**src/rtl/adder_tree_acc_if.sv**
```systemverilog
`default_nettype none
// ============================================================================
// Module   : adder_tree_acc_if
// Brief    : Input-beat and result-stream handshake bundle for adder_tree_acc.
// Revision : 1.0
// ============================================================================
interface adder_tree_acc_if #(
    parameter int BITS = 16,
    parameter int NUM  = 4
);
    logic                valid;
    logic                ready;
    logic [NUM*BITS-1:0] data_in;
    logic                last;
    logic                acc_mode;
    logic [BITS-1:0]     o;
    logic                ovf;
    logic                valid_out;
    logic                ready_out;

    // Producer/consumer side of the block.
    modport master (
        output valid, data_in, last, acc_mode, ready_out,
        input  ready, o, ovf, valid_out
    );

    // The adder tree itself.
    modport slave (
        input  valid, data_in, last, acc_mode, ready_out,
        output ready, o, ovf, valid_out
    );
endinterface
`default_nettype wire

```
**src/rtl/adder_tree_acc.sv**
```systemverilog
`default_nettype none
// ============================================================================
// Module   : adder_tree_acc
// Brief    : Pipelined NUM-channel unsigned adder tree with valid/ready stall,
//            multi-beat accumulate and sticky overflow. Define ADDER_SAT_EN to
//            saturate results instead of wrapping.
// Revision : 1.0
// ============================================================================
module adder_tree_acc #(
    parameter int BITS = 16,
    parameter int NUM  = 4
) (
    input  wire logic        clk,
    input  wire logic        resetn,
    adder_tree_acc_if.slave  bus
);
    localparam int LVL = $clog2(NUM);
    localparam int W   = BITS + LVL;
    localparam logic [W:0] MAX_SUM = (W+1)'({BITS{1'b1}});

    logic             adv;
    logic [LVL:0]     tv;
    logic [LVL:0]     tl;
    logic [LVL:0]     tm;
    logic [W-1:0]     nxt  [0:LVL][0:NUM-1];
    logic [W-1:0]     node [0:LVL][0:NUM-1];

    logic [BITS-1:0]  acc;
    logic             ovf_st;
    logic [BITS-1:0]  o_r;
    logic             ovf_r;
    logic             valid_out_r;

    logic [BITS-1:0]  base;
    logic [W:0]       sum;
    logic             over;
    logic             ovf_new;
    logic             emit;
    logic [BITS-1:0]  res;

    // A full output register that is not being drained freezes the whole pipe.
    assign adv           = !valid_out_r || bus.ready_out;
    assign bus.ready     = adv;
    assign bus.o         = o_r;
    assign bus.ovf       = ovf_r;
    assign bus.valid_out = valid_out_r;

    // Level 0 captures the channels; each later level pairs up the previous one.
    generate
        for (genvar l = 0; l <= LVL; l++) begin : g_lvl
            for (genvar j = 0; j < NUM; j++) begin : g_ch
                if (l == 0) begin : g_in
                    assign nxt[l][j] = W'(bus.data_in[j*BITS +: BITS]);
                end else begin : g_op
                    localparam int CNT_IN = (NUM + (1 << (l-1)) - 1) >> (l-1);
                    if (2*j + 1 < CNT_IN) begin : g_sum
                        assign nxt[l][j] = node[l-1][2*j] + node[l-1][2*j+1];
                    end else if (2*j < CNT_IN) begin : g_pass
                        assign nxt[l][j] = node[l-1][2*j];
                    end else begin : g_zero
                        assign nxt[l][j] = '0;
                    end
                end
            end
        end
    endgenerate

    always_ff @(posedge clk or negedge resetn) begin
        if (!resetn) begin
            for (int l = 0; l <= LVL; l++) begin
                for (int j = 0; j < NUM; j++) begin
                    node[l][j] <= '0;
                end
            end
            tv <= '0;
            tl <= '0;
            tm <= '0;
        end else if (adv) begin
            for (int l = 0; l <= LVL; l++) begin
                for (int j = 0; j < NUM; j++) begin
                    node[l][j] <= nxt[l][j];
                end
            end
            tv <= {tv[LVL-1:0], bus.valid};
            tl <= {tl[LVL-1:0], bus.last};
            tm <= {tm[LVL-1:0], bus.acc_mode};
        end
    end

    always_comb begin
        base    = tm[LVL] ? acc : '0;
        sum     = {1'b0, node[LVL][0]} + (W+1)'(base);
        over    = (sum > MAX_SUM);
        ovf_new = over | (tm[LVL] & ovf_st);
        emit    = !tm[LVL] || tl[LVL];
        res     = sum[BITS-1:0];
`ifdef ADDER_SAT_EN
        if (over) begin
            res = '1;
        end
`else
`endif
    end

    always_ff @(posedge clk or negedge resetn) begin
        if (!resetn) begin
            acc         <= '0;
            ovf_st      <= 1'b0;
            o_r         <= '0;
            ovf_r       <= 1'b0;
            valid_out_r <= 1'b0;
        end else if (adv) begin
            if (tv[LVL]) begin
                if (emit) begin
                    o_r         <= res;
                    ovf_r       <= ovf_new;
                    valid_out_r <= 1'b1;
                    acc         <= '0;
                    ovf_st      <= 1'b0;
                end else begin
                    acc         <= res;
                    ovf_st      <= ovf_new;
                    valid_out_r <= 1'b0;
                end
            end else begin
                valid_out_r <= 1'b0;
            end
        end
    end
endmodule
`default_nettype wire

```
**src/flat_wrapper.sv**
```systemverilog
// flat-port wrapper written by rule: the top's interface ports become plain ports
module adder_tree_acc_flat 
#(
    parameter int BITS = 16,
    parameter int NUM  = 4
)
  (clk, resetn, bus_valid, bus_data_in, bus_last, bus_acc_mode, bus_ready_out, bus_ready, bus_o, bus_ovf, bus_valid_out);
  adder_tree_acc_if #(.BITS(BITS), .NUM(NUM)) bus_i ();
  input  wire logic clk;
  input  wire logic resetn;
  input wire logic [$bits(bus_i.valid)-1:0] bus_valid;
  input wire logic [$bits(bus_i.data_in)-1:0] bus_data_in;
  input wire logic [$bits(bus_i.last)-1:0] bus_last;
  input wire logic [$bits(bus_i.acc_mode)-1:0] bus_acc_mode;
  input wire logic [$bits(bus_i.ready_out)-1:0] bus_ready_out;
  output wire logic [$bits(bus_i.ready)-1:0] bus_ready;
  output wire logic [$bits(bus_i.o)-1:0] bus_o;
  output wire logic [$bits(bus_i.ovf)-1:0] bus_ovf;
  output wire logic [$bits(bus_i.valid_out)-1:0] bus_valid_out;
  assign bus_i.valid = bus_valid;
  assign bus_i.data_in = bus_data_in;
  assign bus_i.last = bus_last;
  assign bus_i.acc_mode = bus_acc_mode;
  assign bus_i.ready_out = bus_ready_out;
  assign bus_ready = bus_i.ready;
  assign bus_o = bus_i.o;
  assign bus_ovf = bus_i.ovf;
  assign bus_valid_out = bus_i.valid_out;
  adder_tree_acc #(.BITS(BITS), .NUM(NUM)) u_core (.clk(clk), .resetn(resetn), .bus(bus_i));
endmodule
```
**config.mk**
```make
export PLATFORM = ihp-sg13g2
export DESIGN_NAME = adder_tree_acc_flat
export DESIGN_NICKNAME = d
export VERILOG_FILES = /design/src/rtl/adder_tree_acc_if.sv /design/src/rtl/adder_tree_acc.sv /design/src/flat_wrapper.sv
export SDC_FILE = /design/constraint.sdc
export NUM_CORES = 1
export LEC_CHECK = 0
export ABC_AREA = 1
export BUFFER_PORTS_ARGS = -buffer_cell sg13g2_buf_2
export CELL_PAD_IN_SITES_DETAIL_PLACEMENT = 1
export CELL_PAD_IN_SITES_GLOBAL_PLACEMENT = 1
export CORE_MARGIN = 22
export CORE_UTILIZATION = 30
export DETAILED_ROUTE_END_ITERATION = 7
export PLACE_DENSITY = 0.59
export RECOVER_POWER = 100
export SYNTH_ARGS = -nofsm -noshare
export SYNTH_HDL_FRONTEND = slang
export SYNTH_SLANG_ARGS = --single-unit
```
**constraint.sdc**
```tcl
create_clock -name clk -period 1.9 [get_ports clk]
set_input_delay 0.38 -clock clk [delete_from_list [all_inputs] [get_ports clk]]
set_output_delay 0.38 -clock clk [all_outputs]
set_load 0.005 [all_outputs]
```
# Word-level counts from Yosys, hierarchy flattened
# Index checks and enable logic that the tools add are counted.
# Widths: inputs -> output; s select.
[classes]
bitwise_logic = 2
mux = 5
magnitude_cmp = 1
n_reduce_logical = 6
addsub = 4
[ops]
columns = ["operator", "n"]
rows = [
  ["$add 16x16->17", 2],
  ["$mux 16", 2],
  ["$add 18x16->19", 1],
  ["$gt 19x16->1 const B", 1],
  ["$add 18x18->18", 1],
  ["$mux 1", 3],
  ["$reduce_and 3->1", 1],
  ["$logic_not 1->1", 2],
  ["$logic_or 1x1->1", 2],
  ["$reduce_and 2->1", 1],
  ["$and 1x1->1", 1],
  ["$or 1x1->1", 1],
]
[word_totals]
inputBits = 70
word_cells = 33
reg_bits = 162

# Longest topological paths before layout
# Gate-level depths: netlist of the first run.
[depth]
depth_word = 5
ltp_mapped = 25

# Worst setup path before layout of the first run
# Ideal clock, no wire load.
[synth_timing]
kind = "reg-to-reg"
from = "register u_core.tm[2]"
to = "register u_core.ovf_r, in the netlist u_core.bus.ovf"
synth_period_minus_slack_ns = 1.793
setup_ns = 0.120
path_buffers = 1
stages_incl_launch_ff = 25
setup_slack_ns = 0.107
t_arrival_ns = 1.673
cell_sequence = "dfrbpq_1 buf_8 nand2_1 xnor2_1 a21oi_2 a21oi_2 nand2_1 nand2_1 nand2_1 nand2_1 nand2_1 nand2_1 nand3_1 nand2_1 nand2_1 nand2_1 nand2_1 nand2_1 nand2_1 nand2_2 nand4_1 a21oi_1 nand2_1 nand2_1 nand2_1"
[synth_between]
elab_chain_cells = 4
elab_cells_between_ends = 8
classes_between = "1 x add/sub; 1 x order compare; 1 x mux; 2 x bitwise; 3 x reduce/logical"
[synth_rtl]
columns = ["element", "line_no", "source"]
rows = [
  ["start, declared", "adder_tree_acc.sv:24", "logic [LVL:0] tm;"],
  ["start signal, assigned", "adder_tree_acc.sv:86", "tm <= {tm[LVL-1:0], bus.acc_mode};"],
  ["$mux 16", "adder_tree_acc.sv:91", "base = tm[LVL] ? acc : '0;"],
  ["$add 18x16->19", "adder_tree_acc.sv:92", "sum = {1'b0, node[LVL][0]} + (W+1)'(base);"],
  ["$gt 19x16->1", "adder_tree_acc.sv:93", "over = (sum > MAX_SUM);"],
  ["$or 1x1->1", "adder_tree_acc.sv:94", "ovf_new = over | (tm[LVL] & ovf_st);"],
  ["end signal, assigned", "adder_tree_acc.sv:116", "ovf_r <= ovf_new;"],
  ["end, declared", "adder_tree_acc.sv:31", "logic ovf_r;"],
]
# Parallel ways exist; a longest one is shown, timed or not.
# A chain may end at the register's enable or synchronous reset.

# Final worst setup path of the first run
[layout_timing]
from = "register u_core.tm[2]"
to = "register u_core.acc[14]"
[layout_between]
elab_chain_cells = 3
elab_cells_between_ends = 5
classes_between = "1 x add/sub; 2 x mux; 2 x reduce/logical"
[layout_rtl]
columns = ["element", "line_no", "source"]
rows = [
  ["$mux 16 or $logic_not 1->1 (tied branches)", "adder_tree_acc.sv:91, adder_tree_acc.sv:95", ""],
  ["$add 18x16->19 or $logic_or 1x1->1 (tied branches)", "adder_tree_acc.sv:92, adder_tree_acc.sv:95", ""],
  ["$mux 16 *", "adder_tree_acc.sv:114", "if (emit) begin"],
  ["end signal, assigned", "adder_tree_acc.sv:121", "acc <= res;"],
  ["end, declared", "adder_tree_acc.sv:28", "logic [BITS-1:0] acc;"],
]
# Every way passes the cells marked *; elsewhere a longest branch is shown, timed or not.

==> impl_metrics.json, run 1 <==
{
  "status": "complete, but fails checks",
  "violations": "max-fanout violations, negative setup slack",
  "start_util_pct": 30.37,
  "period_minus_slack_ps": 1955,
  "firstDrtPassIters": 4,
  "worst_slew_pin_slew_ps": 323.8,
  "end_kind": "register",
  "syn_area_per_cell_um2": 15.22,
  "yosysSeqAreaShare_pct": 51.40,
  "die_h_um": 269.5,
  "grt_max_degree": 17,
  "clk_pin_slew_ps": 30,
  "fin_skew_ps": 6.966,
  "drv_fanout": 1,
  "globalRoute.totalOverflow": 0,
  "slowest_delay_ps": 200,
  "synth_largest_area_cell": "dfrbpq_1",
  "port_buffers": 88,
  "rrSetupSlack_ps": -60,
  "final-setup-viol-count": 10,
  "power.leakage_nw": 1934,
  "min_to": "u_core.node[198]",
  "drc": 0,
  "drv_cap": 0,
  "fp.coreArea_mm2": 0.05021,
  "finalCritPeriodShare_pct": 102.9,
  "crit_chain": "buf_1 > buf_1 > buf_1 > and3_1 > nor2_1 > nand2_2 > nand3_1 > buf_1 > nand2_1 > nand2_1 > nand2_1 > nand2_2 > nand2_2 > nand2_2 > nand2_2 > nand2_2 > xnor2_1 > nand2b_1 > o21ai_1",
  "yosys_register_bits": 160,
  "ant_nets": 0,
  "synth_top_area_share_pct": 51.40,
  "arrival_ps": 2180,
  "clk_latency_ps": 370,
  "cpLargestDelayFamily": "simple AND/OR/NAND/NOR gates",
  "wl_per_cell_um": 22.40,
  "syn_inst": 1002,
  "cts_max_level": 5,
  "total_power_w": 0.01606,
  "synth_common_cells": "nand2_1, dfrbpq_1, inv_1, nor2_1, a21oi_1",
  "crit_top_cell": "nand2_2",
  "cp-start-kind": "register",
  "layout_setup_ws_ps": -55.14,
  "synth-main-ff-cell": "dfrbpq_1",
  "yosysUniqueCellTypes": 25,
  "rr_startpoint": "u_core.tm[2]",
  "cp_num_buf_inv": 4,
  "die-area_mm2": 0.07260,
  "fmax_ghz": 0.5115,
  "cts_tree": "done",
  "rr_endpoint": "u_core.acc[14]",
  "hold_class": "in2reg",
  "synthTopCellsByArea": "dfrbpq_1, nand2_1, a21oi_1",
  "whs_path_depth": 3,
  "vdd.ir_drop.worst_mv": 11.91,
  "drt_iter0_markers": 158,
  "die_w_um": 269.5,
  "grt_pass1_vias": 8023,
  "area_growth_pct": 25.19,
  "crit_fanout": 8,
  "via_count": 7126,
  "critPathSlowestCell": "dfrbpq_1",
  "syn_area_mm2": 0.01525,
  "ctsHoldBuffers": 0,
  "cts_sinks": 160,
  "synth_nets": 1072,
  "power_density_mw_per_mm2": 841.4,
  "grt_first_pass_wirelength_um": 48660,
  "crit_required_ps": 2130,
  "diodes": 0,
  "final_nets": 1403,
  "tap_cells": 0,
  "hold_viol_final": 0,
  "routed_wl_um": 29810,
  "vias_per_cell": 5.354,
  "gp_congestion": 0.5167,
  "yosysMostFrequentCell": "nand2_1",
  "grt_use_total_pct": 5.624,
  "cts_root_buf": "buf_8",
  "clockBufferDepth": 3,
  "timing.hold.worst.start": "bus_data_in[0]",
  "antenna_found_initial": 0,
  "max-slew-margin-rel_pct": 87.09,
  "cts_buffers": 49,
  "post-place-ws_ps": -92.90,
  "dp_hpwl_um": 21980,
  "grt_setup_unrepaired": "true",
  "ios": 89,
  "ff2ff_path_depth": 19,
  "drv_slew": 0,
  "crit_type": "reg2reg",
  "tns_ps": -287.3,
  "row_count": 59,
  "final_layout_size_suffix_gt1_share_pct": 13.75,
  "yosys_warnings": 1
}
## registers in the layout, summed over array words and instances (netlist names), 3 cells and up
name,flops
u_core.tv,3
u_core.tl,3
u_core.tm,3
u_core.node,116
u_core.bus.o,16
u_core.acc,16
## power by group
part           internal [W]  total (W)  switching, W
Combinational       0.00260    0.00553       0.00292
Sequential          0.00640    0.00688      0.000479
Clock               0.00250    0.00365       0.00116
## what timing repair did
item | in CTS | in global routing
endpoints found under the setup margin | 16 | 37
resized for setup | 10 | 51
setup buffers | 109 | 33
pin swaps | 16 | 26
cloned | 0 | 0
## worst max-delay path by stage
stage	from	to	cells past startpoint
after CTS	u_core.node[181]	u_core.node[142]	21
after global routing	u_core.node[181]	u_core.node[142]	21
final	u_core.tm[2]	u_core.acc[14]	19
after floorplan	u_core.tm[2]	u_core.bus.ovf	24
after detailed placement	u_core.node[199]	u_core.node[142]	21
after global placement	u_core.node[181]	u_core.node[142]	21
## worst register-to-register path: stages, from the launching register on
cell      delay, ps
dfrbpq_1        200
buf_1           140
buf_1           130
buf_1           190
and3_1          170
nor2_1           50
nand2_2          50
nand3_1         100
buf_1           100
nand2_1          50
nand2_1          50
nand2_1          60
nand2_2          50
nand2_2          40
nand2_2          50
nand2_2          60
nand2_2          70
xnor2_1         110
nand2b_1        110
o21ai_1          50
## area by class of cell
| class | instances | area [um^2] |
|---|---|---|
| flip-flops and latches | 160 | 7855 |
| clock buffers | 49 | 1504 |
| fillers | 3610 | 31120 |
| multi-input cells | 688 | 6583 |
| inverters | 122 | 664.1 |
| repair buffers | 312 | 2484 |
## cells in the final DEF (no fill, tap or decap), types with 16 or more instances in the layout
| cell type | count |
|---|---|
| buf_2 | 76 |
| buf_16 | 16 |
| buf_8 | 38 |
| a21oi_1 | 94 |
| nand2_2 | 33 |
| mux2_1 | 46 |
| nand2b_1 | 19 |
| xnor2_1 | 21 |
| dfrbpq_1 | 151 |
| inv_1 | 122 |
| nor2_1 | 103 |
| buf_1 | 231 |
| nand3_1 | 50 |
| xor2_1 | 27 |
| nand2_1 | 184 |
| o21ai_1 | 53 |
## kinds of logic (layout without fill, tap and decap cells)
kind of cell	Yosys count	after routing	synth area share (%)
and+or+nand+nor	440	440	23.26
DFF	160	160	51.40
AOI/OAI and AO/OA	154	154	9.293
xor gates and xnor gates	48	48	4.569
muxes	46	46	5.474
buffers and inverters	154	483	5.997
## metal layers
layer | vias up | routed length, um | global-route usage, %
Metal1 | 3979 | - | -
Metal4 | 0 | 95 | 0
Metal2 | 3125 | 15350 | 12.96
Metal5 | - | 0 | 0
Metal3 | 22 | 14360 | 9.821
## stage by stage
step / hold WS [ps] / std cells / utilization, % / area [um^2]
CTS: 154.1 / 1338 / 37.97 / 19060
global placement: 279.6 / 1181 / 33.35 / 16740
floorplan: 267.6 / 1002 / - / 15250
finish: 186.4 / 1331 / 38.02 / 19090
global route: 146.6 / 1331 / 38.02 / 19090
detailed placement: 282.5 / 1181 / 33.35 / 16740
Power figures use the tool's default switching activity.
==> run 2, diff against run 1 <==
CORE_UTILIZATION = 42   (was 30)
PLACE_DENSITY = 0.78   (was 0.59)
SETUP_SLACK_MARGIN = 0.2   (was default)
==> run 2 against run 1 <==
The flow still finishes with violations (max-fanout violations, negative setup slack); critical endpoint is now u_core.node[135]; flip-flop and latch count unchanged; largest power group unchanged; highest routed layer unchanged; wire length up 27%; sequential share of layout area down 1.3 points.
==> impl_metrics.json, run 2 (synthesized netlist as in run 1, its figures left out) <==
{
  "grt_max_degree": 17,
  "cts_root_buf": "buf_8",
  "hold_class": "in2reg",
  "p_comb_share_pct": 38.1,
  "firstDrtPassIters": 4,
  "switching_power_w": 0.005285,
  "globalRoute.totalOverflow": 0,
  "row_count": 50,
  "gp_congestion": 0.5201,
  "clk_pin_slew_ps": 30,
  "rrSetupSlack_ps": -460,
  "worst_slew_pin_slew_ps": 525.0,
  "stdcell_count": 1402,
  "antenna_found_initial": 0,
  "finalInstanceArea_mm2": 0.01973,
  "drv_fanout": 1,
  "layout_commonest_cell": "buf_1",
  "placed_cells": 1157,
  "diodes": 0,
  "power.leakage_nw": 973.7,
  "ios": 89,
  "period_minus_slack_ps": 2361,
  "whs_path_depth": 3,
  "cts_tree": "done",
  "min_to": "u_core.node[192]",
  "arrival_ps": 2610,
  "tap_cells": 0,
  "drv_slew": 0,
  "end_kind": "register",
  "die_h_um": 234.5,
  "regMostFlops": "u_core.node",
  "grt_pass1_vias": 8272,
  "die_w_um": 234.5,
  "layout_setup_ws_ps": -460.7,
  "tns_ps": -5922,
  "largest_register_ffs": 116,
  "dp_hpwl_um": 21460,
  "cts_buffers": 49,
  "drc": 0,
  "timing.hold.worst.start": "bus_data_in[28]",
  "ctsHoldBuffers": 0,
  "rr_endpoint": "u_core.node[135]",
  "drt_iter0_markers": 340,
  "cp-start-kind": "register",
  "wl_per_cell_um": 26.91,
  "start_util_pct": 42.44,
  "fp.coreArea_mm2": 0.03593,
  "area_growth_pct": 29.38,
  "rr_startpoint": "u_core.node[181]",
  "swShare_pct": 30.76,
  "fmax_ghz": 0.4236,
  "max-slew-margin-rel_pct": 79.06,
  "vias_per_cell": 5.754,
  "power_density_mw_per_mm2": 871.0,
  "pwr-share-seq_pct": 40.4,
  "port_buffers": 88,
  "finalCritPeriodShare_pct": 124.2,
  "placed_cell_area_mm2": 0.01662,
  "clk_latency_ps": 380,
  "drv_cap": 0,
  "crit_required_ps": 2150,
  "ant_nets": 0,
  "final_layout_size_suffix_gt1_share_pct": 17.55,
  "cts_max_level": 5,
  "violations": "max-fanout violations, negative setup slack",
  "p_clk_share_pct": 21.4,
  "fin_skew_ps": 12.41,
  "layout_common_cells": "buf_1, nand2_1, dfrbpq_1, inv_1, buf_2",
  "crit_fanout": 2,
  "p_int_w": 0.01190,
  "hold_viol_final": 0,
  "clockBufferDepth": 3,
  "grt_first_pass_wirelength_um": 52960,
  "die-area_mm2": 0.05501,
  "num-fill-cells": 2536,
  "grt_setup_unrepaired": "true",
  "vdd.ir_drop.worst_mv": 16.34,
  "ff2ff_path_depth": 22,
  "final_nets": 1474,
  "via_count": 8067,
  "status": "complete, but fails checks",
  "total_power_w": 0.01718,
  "grt_use_total_pct": 8.145,
  "routed_wl_um": 37730,
  "worst_hold_slack_ps": 179.9,
  "cts_sinks": 160,
  "final-setup-viol-count": 28,
  "crit_type": "reg2reg"
}
run 2: worst max-delay path, stage by stage (launching register included):
cell and delay, ps:
dfrbpq_2 190, xor2_1 130, nand2b_1 120, o21ai_1 140, nand2_2 110, nand3_1 70
nand3_1 110, nand3_1 90, nand3_1 130, o21ai_1 110, nand2_2 100, nand2b_2 60
nand3_1 130, buf_1 120, buf_1 80, buf_1 70, buf_1 60, buf_1 70
buf_1 70, buf_1 80, buf_1 80, nand3b_1 60, o21ai_1 50
run 2: power groups by stage:
stage / sequential, W / clock, W / combinational, W
after floorplan: 0.00678 / 0 / 0.00359
after global placement: 0.00688 / 0 / 0.00458
after detailed placement: 0.00693 / 0 / 0.00476
after CTS: 0.00692 / 0.00365 / 0.00569
after global routing: 0.00706 / 0.00388 / 0.00727
final: 0.00695 / 0.00368 / 0.00655
run 2: final cells by class:
type                       instances  area (um^2)  area share (%)
inverter                         122        664.1           3.366
timing repair buffer             383         3057           15.50
sequential                       160         7858           39.83
clock buffer                      49         1504           7.624
multi-input combinational        688         6644           33.68
run 2: through the flow:
step           setup slack (ps)  utilization [%]
6_report                 -460.7            54.91
5_1_grt                  -649.5            54.91
4_1_cts                   24.44            53.91
3_5_place_dp             -52.94            46.25
3_3_place_gp              31.09            46.25
2_1_floorplan             157.2                -
run 2: worst max-delay path by stage:
stage / from / end / slack (ps) / cells past startpoint
floorplan: u_core.tm[2] / u_core.bus.ovf / 160 / 24
global placement: bus_ready_out / u_core.node[162] / 30 / 8
detailed placement: u_core.node[145] / u_core.node[123] / -50 / 19
CTS: u_core.node[181] / u_core.node[133] / 20 / 23
global route: u_core.node[181] / u_core.node[135] / -650 / 22
finish: u_core.node[181] / u_core.node[135] / -460 / 22
run 2: routing by layer:
| metal | global-route usage (%) | wire length [um] | vias to the layer above |
|---|---|---|---|
| Metal3 | 12.45 | 15240 | 225 |
| Metal5 | 0 | 0 | - |
| Metal2 | 20.82 | 20810 | 3706 |
| Metal4 | 0.2721 | 1673 | 0 |
| Metal1 | - | - | 4136 |
run 2: timing repair:
action | CTS | global route
resized for setup | 19 | 76
setup buffers | 164 | 32
pin swaps | 21 | 20
setup endpoints to repair | 29 | 45
==> run 3, diff against run 2 <==
CELL_PAD_IN_SITES_DETAIL_PLACEMENT = default   (was 1)
CELL_PAD_IN_SITES_GLOBAL_PLACEMENT = default   (was 1)
CORE_UTILIZATION = 54   (was 42)
CTS_BUF_LIST = sg13g2_buf_8   (was default)
HOLD_SLACK_MARGIN = 0.02   (was default)
PLACE_DENSITY = 0.8   (was 0.78)
==> run 3 against run 2 <==
The flow still finishes with violations (max-fanout violations, negative setup slack); final cell count rose by 3.1%; count of clock-buffer cells in the layout did not move; sequential share of layout area rose by 0.10 points; largest power group unchanged; highest routed layer is now Metal5.
==> impl_metrics.json, run 3 (synthesized netlist as in run 1, its figures left out) <==
{
  "status": "complete, but fails checks",
  "violations": "max-fanout violations, negative setup slack",
  "antenna_found_initial": 0,
  "start_util_pct": 54.73,
  "rr_endpoint": "u_core.node[141]",
  "worst_hold_slack_ps": 251.8,
  "worst_slew_pin_slew_ps": 301.6,
  "gp_congestion": 0.5506,
  "period_minus_slack_ps": 2331,
  "ctsHoldBuffers": 0,
  "routed_wl_um": 33250,
  "dp_hpwl_um": 19390,
  "drv_cap": 0,
  "grt_max_degree": 17,
  "max-slew-margin-rel_pct": 87.97,
  "rrSetupSlack_ps": -430,
  "crit_type": "reg2reg",
  "regMostFlops": "u_core.node",
  "drv_fanout": 1,
  "tap_cells": 0,
  "crit_fanout": 2,
  "globalRoute.totalOverflow": 0,
  "port_buffers": 88,
  "vias_per_cell": 5.817,
  "cts_sinks": 160,
  "area_growth_pct": 29.10,
  "finalCritPeriodShare_pct": 122.7,
  "drc": 0,
  "layout_setup_ws_ps": -430.9,
  "ant_nets": 0,
  "arrival_ps": 2510,
  "cts_root_buf": "buf_8",
  "fin_skew_ps": 7.535,
  "via_count": 8405,
  "row_count": 44,
  "fp.coreArea_mm2": 0.02786,
  "cp-start-kind": "register",
  "rr_startpoint": "u_core.node[181]",
  "cts_buffers": 49,
  "final_nets": 1517,
  "grt_setup_unrepaired": "true",
  "ff2ff_path_depth": 22,
  "final_layout_size_suffix_gt1_share_pct": 17.09,
  "die-area_mm2": 0.04496,
  "crit_required_ps": 2080,
  "wl_per_cell_um": 23.01,
  "firstDrtPassIters": 5,
  "vdd.ir_drop.worst_mv": 21.69,
  "die_h_um": 212.0,
  "die_w_um": 212.0,
  "largest_register_ffs": 116,
  "power_density_mw_per_mm2": 827.8,
  "drv_slew": 0,
  "cts_tree": "done",
  "cts_max_level": 5,
  "ios": 89,
  "end_kind": "register",
  "crit_path_start": "u_core.node[181]",
  "power.leakage_nw": 673.9,
  "clockBufferDepth": 3,
  "final-setup-viol-count": 43,
  "utilization_pct": 70.66,
  "clk_latency_ps": 310,
  "hold_class": "in2reg",
  "grt_first_pass_wirelength_um": 47970,
  "cp-endpoint": "u_core.node[141]",
  "clk_pin_slew_ps": 30,
  "grt_use_total_pct": 9.103,
  "diodes": 0,
  "fmax_ghz": 0.4290,
  "hold_viol_final": 0,
  "grt_pass1_vias": 7860,
  "layout_common_cells": "buf_1, nand2_1, dfrbpq_1, inv_1, buf_2",
  "layout_commonest_cell": "buf_1",
  "drt_iter0_markers": 531
}
==> run 3: cell type report <==
cell class | instances | area [um^2]
clock buffer | 49 | 1156
fill | 1177 | 8176
sequential | 160 | 7862
timing repair buffer | 426 | 3340
inverter | 122 | 664.1
multi-input combinational | 688 | 6664
==> run 3: worst max-delay path, cell delays in order, from the launching register on <==
cell and delay [ps]:
dfrbpq_2 190, xor2_1 150, buf_1 100, nand2b_1 50, o21ai_1 70, nand2_2 70
nand3_1 70, nand3_1 120, nand3_1 90, nand3_1 110, o21ai_1 100, nand2_2 90
nand2b_2 50, nand3_1 120, nand2b_2 80, nand3_1 150, nand2b_1 100, nand3_1 150
nand2_2 80, nand2_2 50, nand2b_1 50, nand3_1 100, nand2_1 60
==> run 3: how the worst min path moves through the flow <==
stage	start	endpoint	depth (start not counted)
detailed placement	u_core.tv[1]	u_core.tv[1]	2
floorplan	u_core.tl[1]	u_core.tl[1]	2
global route	bus_acc_mode	u_core.tm[0]	3
global placement	u_core.tv[1]	u_core.tv[1]	2
finish	bus_data_in[42]	u_core.node[172]	3
CTS	bus_data_in[5]	u_core.node[203]	3
==> run 3: through the flow <==
stage | cells | TNS [ps] | total power (W) | setup slack [ps] | cell area (um^2)
after floorplan | 1002 | 0 | 0.01037 | 157.2 | 15330
after CTS | 1399 | -50.68 | 0.01543 | -34.45 | 19230
final | 1445 | -7648 | 0.01630 | -430.9 | 19690
after global placement | 1148 | 0 | 0.01136 | 45.09 | 16530
after global routing | 1445 | -15860 | 0.01724 | -556.0 | 19690
after detailed placement | 1148 | -232.1 | 0.01152 | -81.93 | 16530
==> run 3: report_power, final <==
group | internal (W) | switching (W)
Sequential | 0.00641 | 0.000511
Clock | 0.00189 | 0.00103
Combinational | 0.00303 | 0.00343
==> run 3: per-layer routing <==
metal	up-vias	wire (um)	global-route usage (%)
Metal1	4222	-	-
Metal2	3750	16080	22.16
Metal3	429	14110	14.35
Metal4	4	3051	0.8445
Metal5	-	7	0
==> run 3: timing repair <==
item                       in CTS  in global routing
setup endpoints to repair      23                 51
pin swaps                      28                 30
resized for setup              23                 81
setup buffers                 202                 46
